--- config.mk ---
export PLATFORM = ihp-sg13g2
export DESIGN_NAME = alu_arbiter
export DESIGN_NICKNAME = d
export VERILOG_FILES = /design/src/rtl/alu_arbiter.sv
export SDC_FILE = /design/constraint.sdc
export NUM_CORES = 1
export LEC_CHECK = 0
export BUFFER_PORTS_ARGS = -buffer_cell sg13g2_buf_4
export CAP_MARGIN = 20
export CORE_UTILIZATION = 40
export DETAILED_ROUTE_END_ITERATION = 16
export GPL_ROUTABILITY_DRIVEN = 0
export PLACE_DENSITY_LB_ADDON = 0.1
export SETUP_SLACK_MARGIN = 0.3
export SYNTH_ARGS = -nofsm -noshare
export SYNTH_HDL_FRONTEND = slang
export SYNTH_SLANG_ARGS = --single-unit
--- constraint.sdc ---
create_clock -name clk -period 0.9 [get_ports clk]
set_input_delay 0.09 -clock clk [delete_from_list [all_inputs] [get_ports clk]]
set_output_delay 0.09 -clock clk [all_outputs]
set_load 0.03 [all_outputs]
--- src/rtl/alu_arbiter.sv ---
// Round-robin front end that lets two requesters share one combinational ALU.
// Accepts one op at a time, registers the ALU result and returns it tagged with the requester id.
module alu_arbiter #(
    parameter int                DATA_W = 8,
    parameter int                OP_W   = 3,
    parameter logic [OP_W-1:0]   BAD_OP = 3'b111
) (
    input  logic              clk,
    input  logic              rst,
    input  logic              r0_valid,
    output logic              r0_ready,
    input  logic [DATA_W-1:0] r0_a,
    input  logic [DATA_W-1:0] r0_b,
    input  logic [OP_W-1:0]   r0_op,
    input  logic              r1_valid,
    output logic              r1_ready,
    input  logic [DATA_W-1:0] r1_a,
    input  logic [DATA_W-1:0] r1_b,
    input  logic [OP_W-1:0]   r1_op,
    output logic [DATA_W-1:0] alu_a,
    output logic [DATA_W-1:0] alu_b,
    output logic [OP_W-1:0]   alu_op,
    input  logic [DATA_W-1:0] alu_out,
    output logic              rsp_valid,
    input  logic              rsp_ready,
    output logic [DATA_W-1:0] rsp_data,
    output logic              rsp_id,
    output logic              rsp_err,
    output logic              busy
);

    typedef enum logic [1:0] {IDLE, ISSUE, RESP} state_t;

    state_t              state_q, state_d;
    logic                last_q, last_d;
    logic                id_q, id_d;
    logic [DATA_W-1:0]   alu_a_q, alu_a_d;
    logic [DATA_W-1:0]   alu_b_q, alu_b_d;
    logic [OP_W-1:0]     alu_op_q, alu_op_d;
    logic                rsp_valid_q, rsp_valid_d;
    logic [DATA_W-1:0]   rsp_data_q, rsp_data_d;
    logic                rsp_id_q, rsp_id_d;
    logic                rsp_err_q, rsp_err_d;
    logic                gnt;
    logic                gnt_vld;
    logic                bad_op;

    // On a tie the requester that did not win last time is chosen.
    assign gnt     = (r0_valid && r1_valid) ? ~last_q : r1_valid;
    assign gnt_vld = r0_valid || r1_valid;
    assign bad_op  = (alu_op_q == BAD_OP);

    always_comb begin
        state_d     = state_q;
        last_d      = last_q;
        id_d        = id_q;
        alu_a_d     = alu_a_q;
        alu_b_d     = alu_b_q;
        alu_op_d    = alu_op_q;
        rsp_valid_d = rsp_valid_q;
        rsp_data_d  = rsp_data_q;
        rsp_id_d    = rsp_id_q;
        rsp_err_d   = rsp_err_q;
        r0_ready    = 1'b0;
        r1_ready    = 1'b0;

        case (state_q)
            IDLE: begin
                if (gnt_vld && !rst) begin
                    r0_ready = ~gnt;
                    r1_ready = gnt;
                    alu_a_d  = gnt ? r1_a  : r0_a;
                    alu_b_d  = gnt ? r1_b  : r0_b;
                    alu_op_d = gnt ? r1_op : r0_op;
                    id_d     = gnt;
                    last_d   = gnt;
                    state_d  = ISSUE;
                end
            end
            ISSUE: begin
                // ALU inputs have been stable for a full cycle; capture its output.
                rsp_data_d  = bad_op ? '0 : alu_out;
                rsp_err_d   = bad_op;
                rsp_id_d    = id_q;
                rsp_valid_d = 1'b1;
                state_d     = RESP;
            end
            RESP: begin
                if (rsp_ready) begin
                    rsp_valid_d = 1'b0;
                    state_d     = IDLE;
                end
            end
            default: state_d = IDLE;
        endcase
    end

    always_ff @(posedge clk) begin
        if (rst) begin
            state_q     <= IDLE;
            last_q      <= 1'b1;
            id_q        <= 1'b0;
            alu_a_q     <= '0;
            alu_b_q     <= '0;
            alu_op_q    <= '0;
            rsp_valid_q <= 1'b0;
            rsp_data_q  <= '0;
            rsp_id_q    <= 1'b0;
            rsp_err_q   <= 1'b0;
        end else begin
            state_q     <= state_d;
            last_q      <= last_d;
            id_q        <= id_d;
            alu_a_q     <= alu_a_d;
            alu_b_q     <= alu_b_d;
            alu_op_q    <= alu_op_d;
            rsp_valid_q <= rsp_valid_d;
            rsp_data_q  <= rsp_data_d;
            rsp_id_q    <= rsp_id_d;
            rsp_err_q   <= rsp_err_d;
        end
    end

    assign alu_a     = alu_a_q;
    assign alu_b     = alu_b_q;
    assign alu_op    = alu_op_q;
    assign rsp_valid = rsp_valid_q;
    assign rsp_data  = rsp_data_q;
    assign rsp_id    = rsp_id_q;
    assign rsp_err   = rsp_err_q;
    assign busy      = (state_q != IDLE);

endmodule
Word level (Yosys, flattened, before mapping)
Index checks and enable logic that the tools add are counted.
{"block": "classes", "mux": 14, "reduce_logical": 10, "bitwise_logic": 2, "n_eq_ne": 5}
{"op": "2-to-1 mux 8 bit", "count": 3}
{"op": "2-to-1 mux 1 bit", "count": 6}
{"op": "case mux 2 bit (3 select lines)", "count": 1}
{"op": "AND reduction 2 bit", "count": 3}
{"op": "2-to-1 mux 2 bit", "count": 2}
{"op": "inequality test 2 bit (second input constant)", "count": 2}
{"op": "nonzero test 2 bit", "count": 2}
{"op": "== test 3 bit (second input constant)", "count": 1}
{"op": "2-to-1 mux 3 bit", "count": 1}
{"op": "== test 2 x 1 -> 1 bit (second input constant)", "count": 1}
{"op": "== test 2 bit (second input constant)", "count": 1}
{"op": "logical AND 1 bit", "count": 2}
{"op": "zero test 2 bit", "count": 1}
{"op": "NOT 1 bit", "count": 2}
{"op": "case mux 1 bit (2 select lines)", "count": 1}
{"op": "zero test 1 bit", "count": 1}
{"op": "logical OR 1 bit", "count": 1}
{"block": "totals", "ff_bits": 34, "output_inout_bits": 33, "elab_cells": 41, "input_bits": 51}

Logic depth before layout (Yosys ltp)
Gate-level depths: netlist of run 1.
{"block": "logic_depth", "depth_word": 5, "mapped_depth": 5}

Least setup slack after synthesis of run 1
OpenSTA, ideal clock, no wires.
{"block": "synth_path", "path_type": "register to output", "startpoint": "reg state_q[0]", "endpoint": "out r1_ready", "arrival_time_ns": 0.905, "path_stages_with_launch": 5, "path_slack_ns": -0.095, "required_ns": 0.810, "path_cell_list": "dfrbpq_1 > nor2_2 > inv_2 > buf_4 > nor4_1"}
{"block": "synth_via", "elab_chain_len": 2}
{"element": "start, declared", "line_no": "34", "text": "state_t state_q, state_d;"}
{"element": "start signal, assigned", "line_no": "111", "text": "state_q <= state_d;"}
{"element": "zero test 2 bit", "line_no": "67", "text": "case (state_q)"}
{"element": "2-to-1 mux 1 bit", "line_no": "67"}
{"element": "end, declared", "line_no": "16", "text": "output logic r1_ready,"}
Every way passes these cells.

Worst setup path in the final report of run 1
{"block": "layout_path", "startpoint": "reg state_q[0]", "endpoint": "out busy"}
{"block": "layout_via", "elab_chain_len": 1}
{"element": "nonzero test 2 bit", "line_no": "131", "text": "assign busy = (state_q != IDLE);"}
{"element": "end, declared", "line_no": "29", "text": "output logic busy"}
Every way passes these cells.

==> insert_results.sql, run 1 <==
INSERT INTO impl_metrics (metric_group, metric, value, unit) VALUES
('setup_path', 'ff2ff_setup_slack', '-0.06', 'ns'),
('setup_path', 'reg2regPathDepth', '7', ''),
('grt', 'grt_usage', '0.0789', ''),
('cells_and_area', 'antenna_cells_inserted', '0', ''),
('power', 'power_leakage', '214', 'nW'),
('floorplanning', 'well_tap_count', '0', ''),
('outcome', 'status', 'finished with violations', ''),
('floorplanning', 'std_cell_rows', '24', ''),
('cells_and_area', 'proportion_of_layout_cells_with_a_drive_suffix_above_1', '0.423', ''),
('grt', 'antenna_found_initial', '0', ''),
('setup_path', 'reg2reg_from', 'state_q[0]$_SDFFE_PP0P_', ''),
('synth', 'syn-mean-instance-area', '16.4', 'µm²'),
('power', 'power_density', '727', 'mW/mm²'),
('routing', 'routed_length_per_placed_instance', '24.0', 'µm'),
('synth', 'synth_cells', '209', ''),
('sta', 'slew_headroom', '0.927', ''),
('setup_path', 'crit_path_kind', 'reg -> out', ''),
('clocking', 'clock_tree.buffer_depth', '2', ''),
('sta', 'final_min_period_over_clock_period', '1.09', ''),
('floorplanning', 'die_area', '0.0163', 'mm²'),
('grt', 'grt_start_max_net_pins', '9', ''),
('sta', 'fin_worst_skew', '0.00663', 'ns'),
('routing', 'routed_wl', '9200', 'µm'),
('cells_and_area', 'finish.net_count', '429', ''),
('setup_path', 'terminus_of_the_critical_flop_to_flop_path', 'alu_a[4]$_SDFFE_PP0P_', ''),
('floorplanning', 'ios', '84', ''),
('sta', 'worstMarginPinSlew', '0.182', 'ns'),
('synth', 'ys_warn_count', '1', ''),
('floorplanning', 'initial_utilization', '0.409', ''),
('worst_hold_path', 'worstHoldPathType', 'in -> reg', ''),
('setup_path', 'start_kind', 'register', ''),
('sta', 'rsz_0062_raised_after_global_routing', 'true', ''),
('routing', 'post_drt_via_cell_ratio', '5.34', ''),
('grt', 'grt_pass1_vias', '2145', ''),
('grt', 'globalRouteOverflowTotal', '0', ''),
('routing', 'drt.antenna.violating_nets', '0', ''),
('sta', 'fin_setup_tns', '-0.548', 'ns'),
('synth', 'yosysSeqAreaShare', '0.487', ''),
('sta', 'hold-worst-slack', '0.0384', 'ns'),
('sta', 'fin_crit', '0.984', 'ns'),
('placed_design', 'placement.setup.worst_slack', '0.0147', 'ns'),
('sta', 'setup_viol', '20', ''),
('worst_hold_path', 'hold_end', 'alu_op[1]$_SDFFE_PP0P_', ''),
('floorplanning', 'design.core.area', '0.00836', 'mm²'),
('clocking', 'cts_hold_repair.buffers', '0', ''),
('cells_and_area', 'fill_cells', '386', ''),
('synth', 'netlist-cell-type-count', '25', ''),
('clocking', 'clk_root_buffer_cell', 'sg13g2_buf_4', ''),
('setup_path', 'critical_path_required', '0.81', 'ns'),
('setup_path', 'critPathMaxFanout', '8', ''),
('placed_design', 'port_buffers', '83', ''),
('floorplanning', 'die_h', '127', 'µm'),
('routing', 'drt_drc_violations_left', '0', ''),
('clocking', 'numClockSinks', '34', ''),
('cells_and_area', 'final_common_cell', 'sg13g2_buf_4', ''),
('routing', 'dr.first_iter.drc_count', '160', ''),
('worst_hold_path', 'hold-path-cell-count', '2', ''),
('setup_path', 'worstPathArrival', '0.89', 'ns'),
('clocking', 'clk-insertion-delay-late', '0.22', 'ns'),
('routing', 'metal4RoutedLength', '267', 'µm'),
('cells_and_area', 'syn2layout_area_growth', '73.1', '%'),
('sta', 'setup_ws', '-0.0845', 'ns'),
('placed_design', 'detailedPlacementHpwl', '6830', 'µm'),
('synth', 'synth_area', '0.00342', 'mm²'),
('routing', 'drt-metal2-wl', '5120', 'µm'),
('sta', 'final_hold_viol_count', '0', ''),
('floorplanning', 'die_width', '127', 'µm'),
('routing', 'drt_first_pass_iters', '4', ''),
('clocking', 'cts.htree.levels', '3', ''),
('job', 'max_cap_violations', '0', ''),
('outcome', 'failed_checks', 'negative setup slack', ''),
('grt', 'first_pass_grt_wire_length', '13900', 'µm'),
('sta', 'number_of_pins_exceeding_their_max_slew_limit_in_the_final_report', '0', ''),
('cells_and_area', 'most-common-layout-cells', '63 x sg13g2_buf_4, 41 x sg13g2_buf_1, 38 x sg13g2_a221oi_1, 38 x sg13g2_buf_8, 34 x sg13g2_tiehi', ''),
('routing', 'wl_metal3', '3810', 'µm'),
('sta', 'drv_fanout', '0', ''),
('clocking', 'clk_pin_slew', '0.04', 'ns'),
('synth', 'synth_seq_cells', '34', ''),
('sta', 'max_freq', '1020', 'MHz'),
('setup_path', 'end_kind', 'output port', ''),
('clocking', 'total_cts_buffers', '9', ''),
('worst_hold_path', 'min_from', 'rst', ''),
('routing', 'vias', '2045', ''),
('power', 'ir_drop', '8.14', 'mV'),
('clocking', 'cts_tree', 'done', '');
worst max-delay path by stage:
stage	startpoint	endpoint	slack [ns]	cells past startpoint
2_1_floorplan	last_q$_SDFFE_PP1P_	r1_ready	0.14	4
3_3_place_gp	state_q[1]$_SDFFE_PP0P_	alu_b[5]$_SDFFE_PP0P_	0.03	5
3_5_place_dp	state_q[1]$_SDFFE_PP0P_	alu_b[5]$_SDFFE_PP0P_	0.01	5
4_1_cts	state_q[0]$_SDFFE_PP0P_	r0_ready	-0.06	5
5_1_grt	state_q[0]$_SDFFE_PP0P_	r1_ready	-0.16	5
6_report	state_q[0]$_SDFFE_PP0P_	busy	-0.08	6
registers in the layout, summed over array words and instances, names as in the netlist:
name,flops
alu_a,8
alu_b,8
alu_op,3
id_q,1
last_q,1
rsp_data,8
rsp_err,1
rsp_id,1
rsp_valid,1
state_q,2
cell usage after synthesis:
master           number  area [µm²]
sg13g2_nand2_1        6        43.5
sg13g2_nor2_2         1        10.9
sg13g2_dfrbpq_1      34        1670
sg13g2_nor4_1         1        10.9
sg13g2_nand3_1        1        9.07
sg13g2_nand2b_1       1        9.07
sg13g2_nand2b_2       2        29.0
sg13g2_o21ai_1       22         200
sg13g2_nand3b_1       1        12.7
sg13g2_buf_8          2        47.2
sg13g2_nor2_1         3        21.8
sg13g2_inv_2          3        21.8
sg13g2_inv_1         27         147
sg13g2_and2_1        20         181
sg13g2_a21o_1         8         102
sg13g2_a221oi_1      38         552
sg13g2_buf_1          5        36.3
sg13g2_nor2b_1        3        27.2
sg13g2_nor3_1        10        90.7
sg13g2_buf_2         13         118
sg13g2_a21oi_1        4        36.3
sg13g2_tiehi          1        7.26
sg13g2_nor3_2         1        16.3
sg13g2_buf_4          1        14.5
sg13g2_and3_1         1        12.7
report_power, final:
| group | switching (mW) | internal (mW) |
|---|---|---|
| Clock | 0.388 | 0.399 |
| Sequential | 0.0746 | 2.26 |
| Combinational | 0.509 | 0.681 |
| Total | 0.971 | 3.34 |
layer usage:
metal,up-vias,GRT usage,share of wire
Metal1,1087,-,-
Metal2,900,0.206,0.56
Metal3,58,0.119,0.41
Metal4,0,0.00206,0.029
Metal5,-,0,0
through the flow:
stage / cells / util / area [µm²] / total power, mW
floorplan: 242 / - / 3720 / 2.78
global placement: 339 / 0.593 / 4960 / 3.15
detailed placement: 339 / 0.593 / 4960 / 3.16
CTS: 372 / 0.680 / 5690 / 4.21
global route: 383 / 0.709 / 5920 / 4.50
finish: 383 / 0.709 / 5920 / 4.31
kinds of logic after synthesis:
logic type / share of synthesized area
AO/OA/AOI/OAI: 0.260
buffers and inverters: 0.112
flip-flops: 0.487
other: 0.00212
AND/OR/NAND/NOR: 0.139
layout make-up:
cell class / count / area, µm² / share of cell area
inverters: 30 / 172 / 0.0291
flip-flops and latches: 34 / 1720 / 0.291
clock inverters: 6 / 32.7 / 0.00551
tie cells: 34 / 247 / 0.0417
multi-input cells: 123 / 1410 / 0.237
repair buffers: 146 / 2210 / 0.372
clock buffers: 10 / 138 / 0.0233
repair_timing:
action                                  CTS  global route
endpoints found under the setup margin   66            67
resized for setup                        75            17
pin swaps                                21            12
setup buffers                            17            11
cloned                                    0             0
worst max-delay path, cell delays in order, from the launching register on:
cell	delay, ns
sg13g2_dfrbpq_2	0.19
sg13g2_nor2_2	0.10
sg13g2_buf_2	0.11
sg13g2_inv_4	0.03
sg13g2_buf_2	0.09
sg13g2_buf_16	0.08
sg13g2_buf_8	0.08
Power figures use the tool's default switching activity.
==> run 2: changes to the inputs <==
--- a/config.mk
+++ b/config.mk
@@ -7,7 +7,9 @@
 export LEC_CHECK = 0
 export BUFFER_PORTS_ARGS = -buffer_cell sg13g2_buf_4
 export CAP_MARGIN = 20
+export CORE_MARGIN = 18
 export CORE_UTILIZATION = 40
+export CTS_BUF_LIST = sg13g2_buf_4
 export DETAILED_ROUTE_END_ITERATION = 16
 export GPL_ROUTABILITY_DRIVEN = 0
 export PLACE_DENSITY_LB_ADDON = 0.1
==> run 2 against run 1 <==
The run still ends with negative setup slack unresolved. Setup slack lost 0.0088 ns. Fmax shrank 0.89%. Sequential share of layout area decreased by 0.75 points. Core utilization up 2.0 points. Clock skew hardly changed. Combinational power grew 5%. Register-to-register slack worse by 0.03 ns. First-iteration DRC count down 28%. Highest routed layer is now Metal5. Critical path depth up 1. Non-clock buffer count fell by 2. Total power rose by 1.1%. Design area increased by 2.8%. Critical endpoint is now rsp_data[2]$_SDFFE_PP0P_.
==> insert_results.sql, run 2 (synthesis results as in run 1) <==
INSERT INTO impl_metrics (metric_group, metric, value, unit) VALUES
('sta', 'number_of_pins_exceeding_their_max_slew_limit_in_the_final_report', '0', ''),
('floorplanning', 'die_area', '0.0165', 'mm²'),
('sta', 'rsz_0062_raised_after_global_routing', 'true', ''),
('floorplanning', 'die_width', '128', 'µm'),
('job', 'max_cap_violations', '0', ''),
('cells_and_area', 'most-common-layout-cells', '63 x sg13g2_buf_4, 45 x sg13g2_buf_8, 38 x sg13g2_a221oi_1', ''),
('cells_and_area', 'syn2layout_area_growth', '78.0', '%'),
('routing', 'routed_length_per_placed_instance', '24.5', 'µm'),
('routing', 'dr.first_iter.drc_count', '116', ''),
('setup_path', 'worstPathArrival', '1.10', 'ns'),
('floorplanning', 'design.core.area', '0.00836', 'mm²'),
('grt', 'antenna_found_initial', '0', ''),
('clocking', 'total_cts_buffers', '9', ''),
('sta', 'worstMarginPinSlew', '0.159', 'ns'),
('cells_and_area', 'antenna_cells_inserted', '0', ''),
('cells_and_area', 'proportion_of_layout_cells_with_a_drive_suffix_above_1', '0.470', ''),
('grt', 'globalRouteOverflowTotal', '0', ''),
('routing', 'drt.antenna.violating_nets', '0', ''),
('floorplanning', 'die_h', '128', 'µm'),
('cells_and_area', 'final_common_cell', 'sg13g2_buf_4', ''),
('clocking', 'numClockSinks', '34', ''),
('setup_path', 'end_kind', 'register', ''),
('routing', 'vias', '2054', ''),
('placed_design', 'port_buffers', '83', ''),
('sta', 'setup_ws', '-0.0933', 'ns'),
('grt', 'grt_pass1_vias', '2111', ''),
('power', 'power_density', '715', 'mW/mm²'),
('outcome', 'status', 'finished with violations', ''),
('worst_hold_path', 'hold-path-cell-count', '2', ''),
('cells_and_area', 'finish.net_count', '427', ''),
('placed_design', 'dp_cells', '337', ''),
('sta', 'setup_viol', '18', ''),
('setup_path', 'reg2regPathDepth', '7', ''),
('cells_and_area', 'layoutNonFillerInstCount', '381', ''),
('worst_hold_path', 'worstHoldPathType', 'in -> reg', ''),
('clocking', 'clk_root_buffer_cell', 'sg13g2_buf_4', ''),
('clocking', 'cts_tree', 'done', ''),
('sta', 'fin_setup_tns', '-1.04', 'ns'),
('sta', 'final_hold_viol_count', '0', ''),
('routing', 'metal4RoutedLength', '317', 'µm'),
('outcome', 'failed_checks', 'negative setup slack', ''),
('routing', 'post_drt_via_cell_ratio', '5.39', ''),
('sta', 'hold-worst-slack', '0.0305', 'ns'),
('grt', 'grt_start_max_net_pins', '9', ''),
('clocking', 'clk-insertion-delay-late', '0.22', 'ns'),
('sta', 'final_min_period_over_clock_period', '1.10', ''),
('floorplanning', 'ios', '84', ''),
('routing', 'drt_first_pass_iters', '4', ''),
('floorplanning', 'initial_utilization', '0.409', ''),
('setup_path', 'critical_path_required', '1.01', 'ns'),
('grt', 'grt_usage', '0.0764', ''),
('cells_and_area', 'fin_util', '0.729', ''),
('sta', 'max_freq', '1010', 'MHz'),
('floorplanning', 'std_cell_rows', '24', ''),
('routing', 'drt-metal2-wl', '5070', 'µm'),
('clocking', 'clock_tree.buffer_depth', '2', ''),
('floorplanning', 'well_tap_count', '0', ''),
('routing', 'routed_wl', '9320', 'µm'),
('power', 'ir_drop', '6.44', 'mV'),
('clocking', 'cts_hold_repair.buffers', '0', ''),
('placed_design', 'detailedPlacementHpwl', '6680', 'µm'),
('routing', 'wl_metal3', '3920', 'µm'),
('sta', 'slew_headroom', '0.937', ''),
('clocking', 'cts.htree.levels', '3', ''),
('sta', 'fin_crit', '0.993', 'ns'),
('setup_path', 'crit_path_kind', 'reg -> reg', ''),
('routing', 'drt_drc_violations_left', '0', ''),
('clocking', 'clk_pin_slew', '0.04', 'ns'),
('setup_path', 'critPathMaxFanout', '8', ''),
('power', 'power_leakage', '210', 'nW'),
('sta', 'drv_fanout', '0', ''),
('grt', 'first_pass_grt_wire_length', '13600', 'µm'),
('setup_path', 'start_kind', 'register', ''),
('sta', 'fin_worst_skew', '0.00646', 'ns');
run 2: changes by cell type in the layout (fill, tap and decap cells not counted), sizes merged:
cell	before	now
buf	156	153
inv	36	37
run 2: final timing paths:
| kind | start | endpoint | slack [ns] |
|---|---|---|---|
| setup / recovery | state_q[1]$_SDFFE_PP0P_ | rsp_data[2]$_SDFFE_PP0P_ | -0.09 |
| hold / removal | rst | rsp_err$_SDFFE_PP0P_ | 0.03 |
| setup reg to reg | state_q[1]$_SDFFE_PP0P_ | rsp_data[2]$_SDFFE_PP0P_ | -0.09 |
| hold reg to reg | alu_b[6]$_SDFFE_PP0P_ | alu_b[6]$_SDFFE_PP0P_ | 0.32 |
run 2: routing by layer:
| metal | vias up | part of all wire | track usage |
|---|---|---|---|
| Metal5 | - | 0.00086 | 0 |
| Metal4 | 2 | 0.034 | 0.000292 |
| Metal3 | 52 | 0.42 | 0.121 |
| Metal2 | 911 | 0.54 | 0.192 |
| Metal1 | 1089 | - | - |
run 2: final cells by class:
type	instances	area, µm²
repair buffers	144	2340
fillers	368	2270
flip-flops and latches	34	1730
multi-input cells	123	1440
tie cells	34	247
inverters	30	169
clock buffers	9	131
clock inverters	7	38.1
run 2: repair_timing:
item / CTS / global route
pin swaps: 9 / 26
gates resized for setup: 86 / 27
setup buffers: 16 / 12
endpoints found under the hold margin: 0 / 0
gates cloned: 0 / 0
setup endpoints to repair: 66 / 67
run 2: per-stage QoR:
step                      total power, mW  worst slack, ns  instance area, µm²
final                                4.36          -0.0933                6090
after global routing                 4.54           -0.152                6090
after CTS                            4.23          -0.0751                5790
after detailed placement             3.16           0.0268                4980
after global placement               3.15           0.0347                4980
after floorplan                      2.78            0.136                3720
run 2: report_power, final:
part	total (mW)	switching (mW)	internal [mW]
sequential	2.34	0.0785	2.26
combinational	1.25	0.517	0.730
clock	0.769	0.379	0.389
run 2: worst max-delay path: stages, from the launching register on:
cell	delay [ns]
sg13g2_dfrbpq_2	0.20
sg13g2_buf_1	0.07
sg13g2_buf_2	0.08
sg13g2_buf_8	0.08
sg13g2_nand2b_2	0.13
sg13g2_nor3_2	0.12
sg13g2_buf_8	0.12
sg13g2_a21o_1	0.10
==> run 3: changes to the inputs <==
--- a/config.mk
+++ b/config.mk
@@ -5,8 +5,8 @@
 export SDC_FILE = /design/constraint.sdc
 export NUM_CORES = 1
 export LEC_CHECK = 0
+export ABC_AREA = 1
 export BUFFER_PORTS_ARGS = -buffer_cell sg13g2_buf_4
-export CAP_MARGIN = 20
 export CORE_MARGIN = 18
 export CORE_UTILIZATION = 40
 export CTS_BUF_LIST = sg13g2_buf_4
==> run 3 against run 2 <==
The flow still finishes with violations (negative setup slack). Synthesized cell count down 2.4%. Critical path type is now reg -> out. Sequential cell count unchanged. Core utilization up 1.1 points.
==> insert_results.sql, run 3 <==
INSERT INTO impl_metrics (metric_group, metric, value, unit) VALUES
('synth', 'synth_top_cells_by_area', 'sg13g2_dfrbpq_1 53%, sg13g2_nand2_1 16%, sg13g2_nand2b_1 7.5%', ''),
('sta', 'setup_viol', '32', ''),
('floorplanning', 'ios', '84', ''),
('placed_design', 'port_buffers', '83', ''),
('placed_design', 'postPlaceCellArea', '0.00472', 'mm²'),
('clocking', 'numClockSinks', '34', ''),
('worst_hold_path', 'worstHoldPathType', 'in -> reg', ''),
('setup_path', 'crit_path_kind', 'reg -> out', ''),
('cells_and_area', 'final_common_cell', 'sg13g2_buf_4', ''),
('sta', 'fin_worst_skew', '0.00764', 'ns'),
('synth', 'synth_seq_cells', '34', ''),
('grt', 'grt_start_max_net_pins', '9', ''),
('sta', 'drv_fanout', '0', ''),
('synth', 'ys_warn_count', '1', ''),
('synth', 'netlist-cell-type-count', '21', ''),
('setup_path', 'worstPathArrival', '0.91', 'ns'),
('routing', 'dr.first_iter.drc_count', '79', ''),
('synth', 'most_instantiated_library_cell_after_synthesis', 'sg13g2_nand2_1', ''),
('job', 'max_cap_violations', '0', ''),
('sta', 'rsz_0062_raised_after_global_routing', 'true', ''),
('cells_and_area', 'summed_area_of_non_filler_cells_in_the_final_layout', '0.00568', 'mm²'),
('sta', 'setup_ws', '-0.103', 'ns'),
('setup_path', 'ff2ff_setup_slack', '-0.10', 'ns'),
('synth', 'synth_area', '0.00316', 'mm²'),
('setup_path', 'start_kind', 'register', ''),
('sta', 'worstMarginPinSlew', '0.140', 'ns'),
('power', 'ir_drop', '11.5', 'mV'),
('grt', 'antenna_found_initial', '0', ''),
('setup_path', 'critical_path_required', '0.81', 'ns'),
('routing', 'drt_first_pass_iters', '4', ''),
('routing', 'drt.antenna.violating_nets', '0', ''),
('clocking', 'clk-insertion-delay-late', '0.22', 'ns'),
('cells_and_area', 'layoutNonFillerInstCount', '387', ''),
('sta', 'final_hold_viol_count', '0', ''),
('grt', 'grt_usage', '0.0708', ''),
('synth', 'syn-mean-instance-area', '15.5', 'µm²'),
('clocking', 'clk_root_buffer_cell', 'sg13g2_buf_4', ''),
('routing', 'metal4RoutedLength', '49', 'µm'),
('floorplanning', 'initial_utilization', '0.411', ''),
('floorplanning', 'std_cell_rows', '23', ''),
('floorplanning', 'design.core.area', '0.00768', 'mm²'),
('setup_path', 'critPathMaxFanout', '3', ''),
('synth', 'yosysSeqAreaShare', '0.528', ''),
('sta', 'fin_crit', '1.00', 'ns'),
('cells_and_area', 'antenna_cells_inserted', '0', ''),
('placed_design', 'dp_cells', '333', ''),
('routing', 'routed_length_per_placed_instance', '20.2', 'µm'),
('floorplanning', 'die_width', '125', 'µm'),
('clocking', 'total_cts_buffers', '9', ''),
('clocking', 'cts_hold_repair.buffers', '0', ''),
('clocking', 'clock_tree.buffer_depth', '2', ''),
('synth', 'synth_top_flop_cell', 'sg13g2_dfrbpq_1', ''),
('outcome', 'failed_checks', 'negative setup slack', ''),
('clocking', 'cts.htree.levels', '3', ''),
('routing', 'wl_metal3', '2850', 'µm'),
('grt', 'first_pass_grt_wire_length', '12100', 'µm'),
('routing', 'drt_drc_violations_left', '0', ''),
('floorplanning', 'die_area', '0.0156', 'mm²'),
('synth', 'synth_largest_area_cell', 'sg13g2_dfrbpq_1', ''),
('sta', 'max_freq', '997', 'MHz'),
('power', 'total_power', '4.06', 'mW'),
('sta', 'final_min_period_over_clock_period', '1.11', ''),
('routing', 'post_drt_via_cell_ratio', '4.48', ''),
('cells_and_area', 'most-common-layout-cells', '62 x sg13g2_buf_4, 42 x sg13g2_nand2_1, 41 x sg13g2_buf_1', ''),
('floorplanning', 'die_h', '125', 'µm'),
('floorplanning', 'well_tap_count', '0', ''),
('setup_path', 'end_kind', 'output port', ''),
('cells_and_area', 'finish.net_count', '433', ''),
('sta', 'number_of_pins_exceeding_their_max_slew_limit_in_the_final_report', '0', ''),
('grt', 'grt_pass1_vias', '1898', ''),
('synth', 'synth_cells', '204', ''),
('grt', 'globalRouteOverflowTotal', '0', ''),
('power', 'power_density', '715', 'mW/mm²'),
('synth', 'synth.top_cells.by_count', '70 x sg13g2_nand2_1, 34 x sg13g2_dfrbpq_1, 26 x sg13g2_nand2b_1', ''),
('placed_design', 'detailedPlacementHpwl', '5720', 'µm'),
('routing', 'vias', '1734', ''),
('cells_and_area', 'proportion_of_layout_cells_with_a_drive_suffix_above_1', '0.488', ''),
('clocking', 'cts_tree', 'done', ''),
('clocking', 'clk_pin_slew', '0.04', 'ns'),
('outcome', 'status', 'finished with violations', ''),
('power', 'power_leakage', '180', 'nW'),
('routing', 'drt-metal2-wl', '4900', 'µm'),
('routing', 'routed_wl', '7800', 'µm'),
('sta', 'slew_headroom', '0.944', ''),
('cells_and_area', 'syn2layout_area_growth', '80.0', '%'),
('synth', 'synth_top_area_share', '0.528', '');
run 3: cell types whose count changed in the layout (fill, tap and decap cells not counted), sizes merged, moves of 19 or more:
cell / before / now
a221oi: 38 / 0
and2: 20 / 1
inv: 37 / 16
nand2: 6 / 73
nand2b: 3 / 26
nand3: 1 / 21
o21ai: 22 / 2
run 3: path summary, 6_finish.rpt:
path	startpoint	to	cells past startpoint
worst max-delay path	state_q[1]$_SDFFE_PP0P_	r0_ready	5
worst min-delay path	rst	rsp_valid$_SDFFE_PP0P_	2
worst max register to register	state_q[1]$_SDFFE_PP0P_	alu_b[7]$_SDFFE_PP0P_	10
worst min register to register	id_q$_SDFFE_PP0P_	id_q$_SDFFE_PP0P_	2
run 3: final cells by class:
cell class / instances / area (µm²)
repair buffers: 144 / 2100
fillers: 377 / 2000
flip-flops and latches: 34 / 1720
multi-input cells: 150 / 1380
tie cells: 34 / 247
clock buffers: 9 / 131
inverters: 9 / 61.7
clock inverters: 7 / 38.1
run 3: per-layer routing:
layer,part of all wire,up-vias,track usage
Metal1,-,1004,-
Metal2,0.63,720,0.198
Metal3,0.36,10,0.0980
Metal4,0.0063,0,0
Metal5,0,-,0
run 3: what timing repair did:
item                       CTS  global route
pin swaps                   20             5
resized for setup           82            20
setup buffers               27            11
setup endpoints to repair   66            67
run 3: critical path: stages, from the launching register on:
cell and delay, ns:
sg13g2_dfrbpq_2 0.19, sg13g2_nor2_2 0.08, sg13g2_nand3_1 0.13, sg13g2_buf_8 0.11, sg13g2_nor2_2 0.08, sg13g2_buf_8 0.10
run 3: power by group:
group          internal (mW)  switching (mW)
sequential              2.24          0.0682
clock                  0.390           0.384
combinational          0.565           0.418
total                   3.19           0.871
run 3: metrics by stage:
step	utilization	hold WS [ns]	setup TNS [ns]	setup slack [ns]
after CTS	0.718	0.0286	-1.53	-0.100
final	0.740	0.0398	-1.76	-0.103
after global placement	0.615	0.262	0	0.0362
after global routing	0.740	0.0255	-3.87	-0.168
after detailed placement	0.615	0.260	0	0.00574
after floorplan	-	0.195	0	0.0261
run 3: logic make-up after synthesis:
family                 count (synthesis)  synth area share
other                                  1           0.00230
buffers and inverters                 19            0.0736
DFF                                   34             0.528
AOI/OAI and AO/OA                     20            0.0592
and+or+nand+nor                      130             0.337
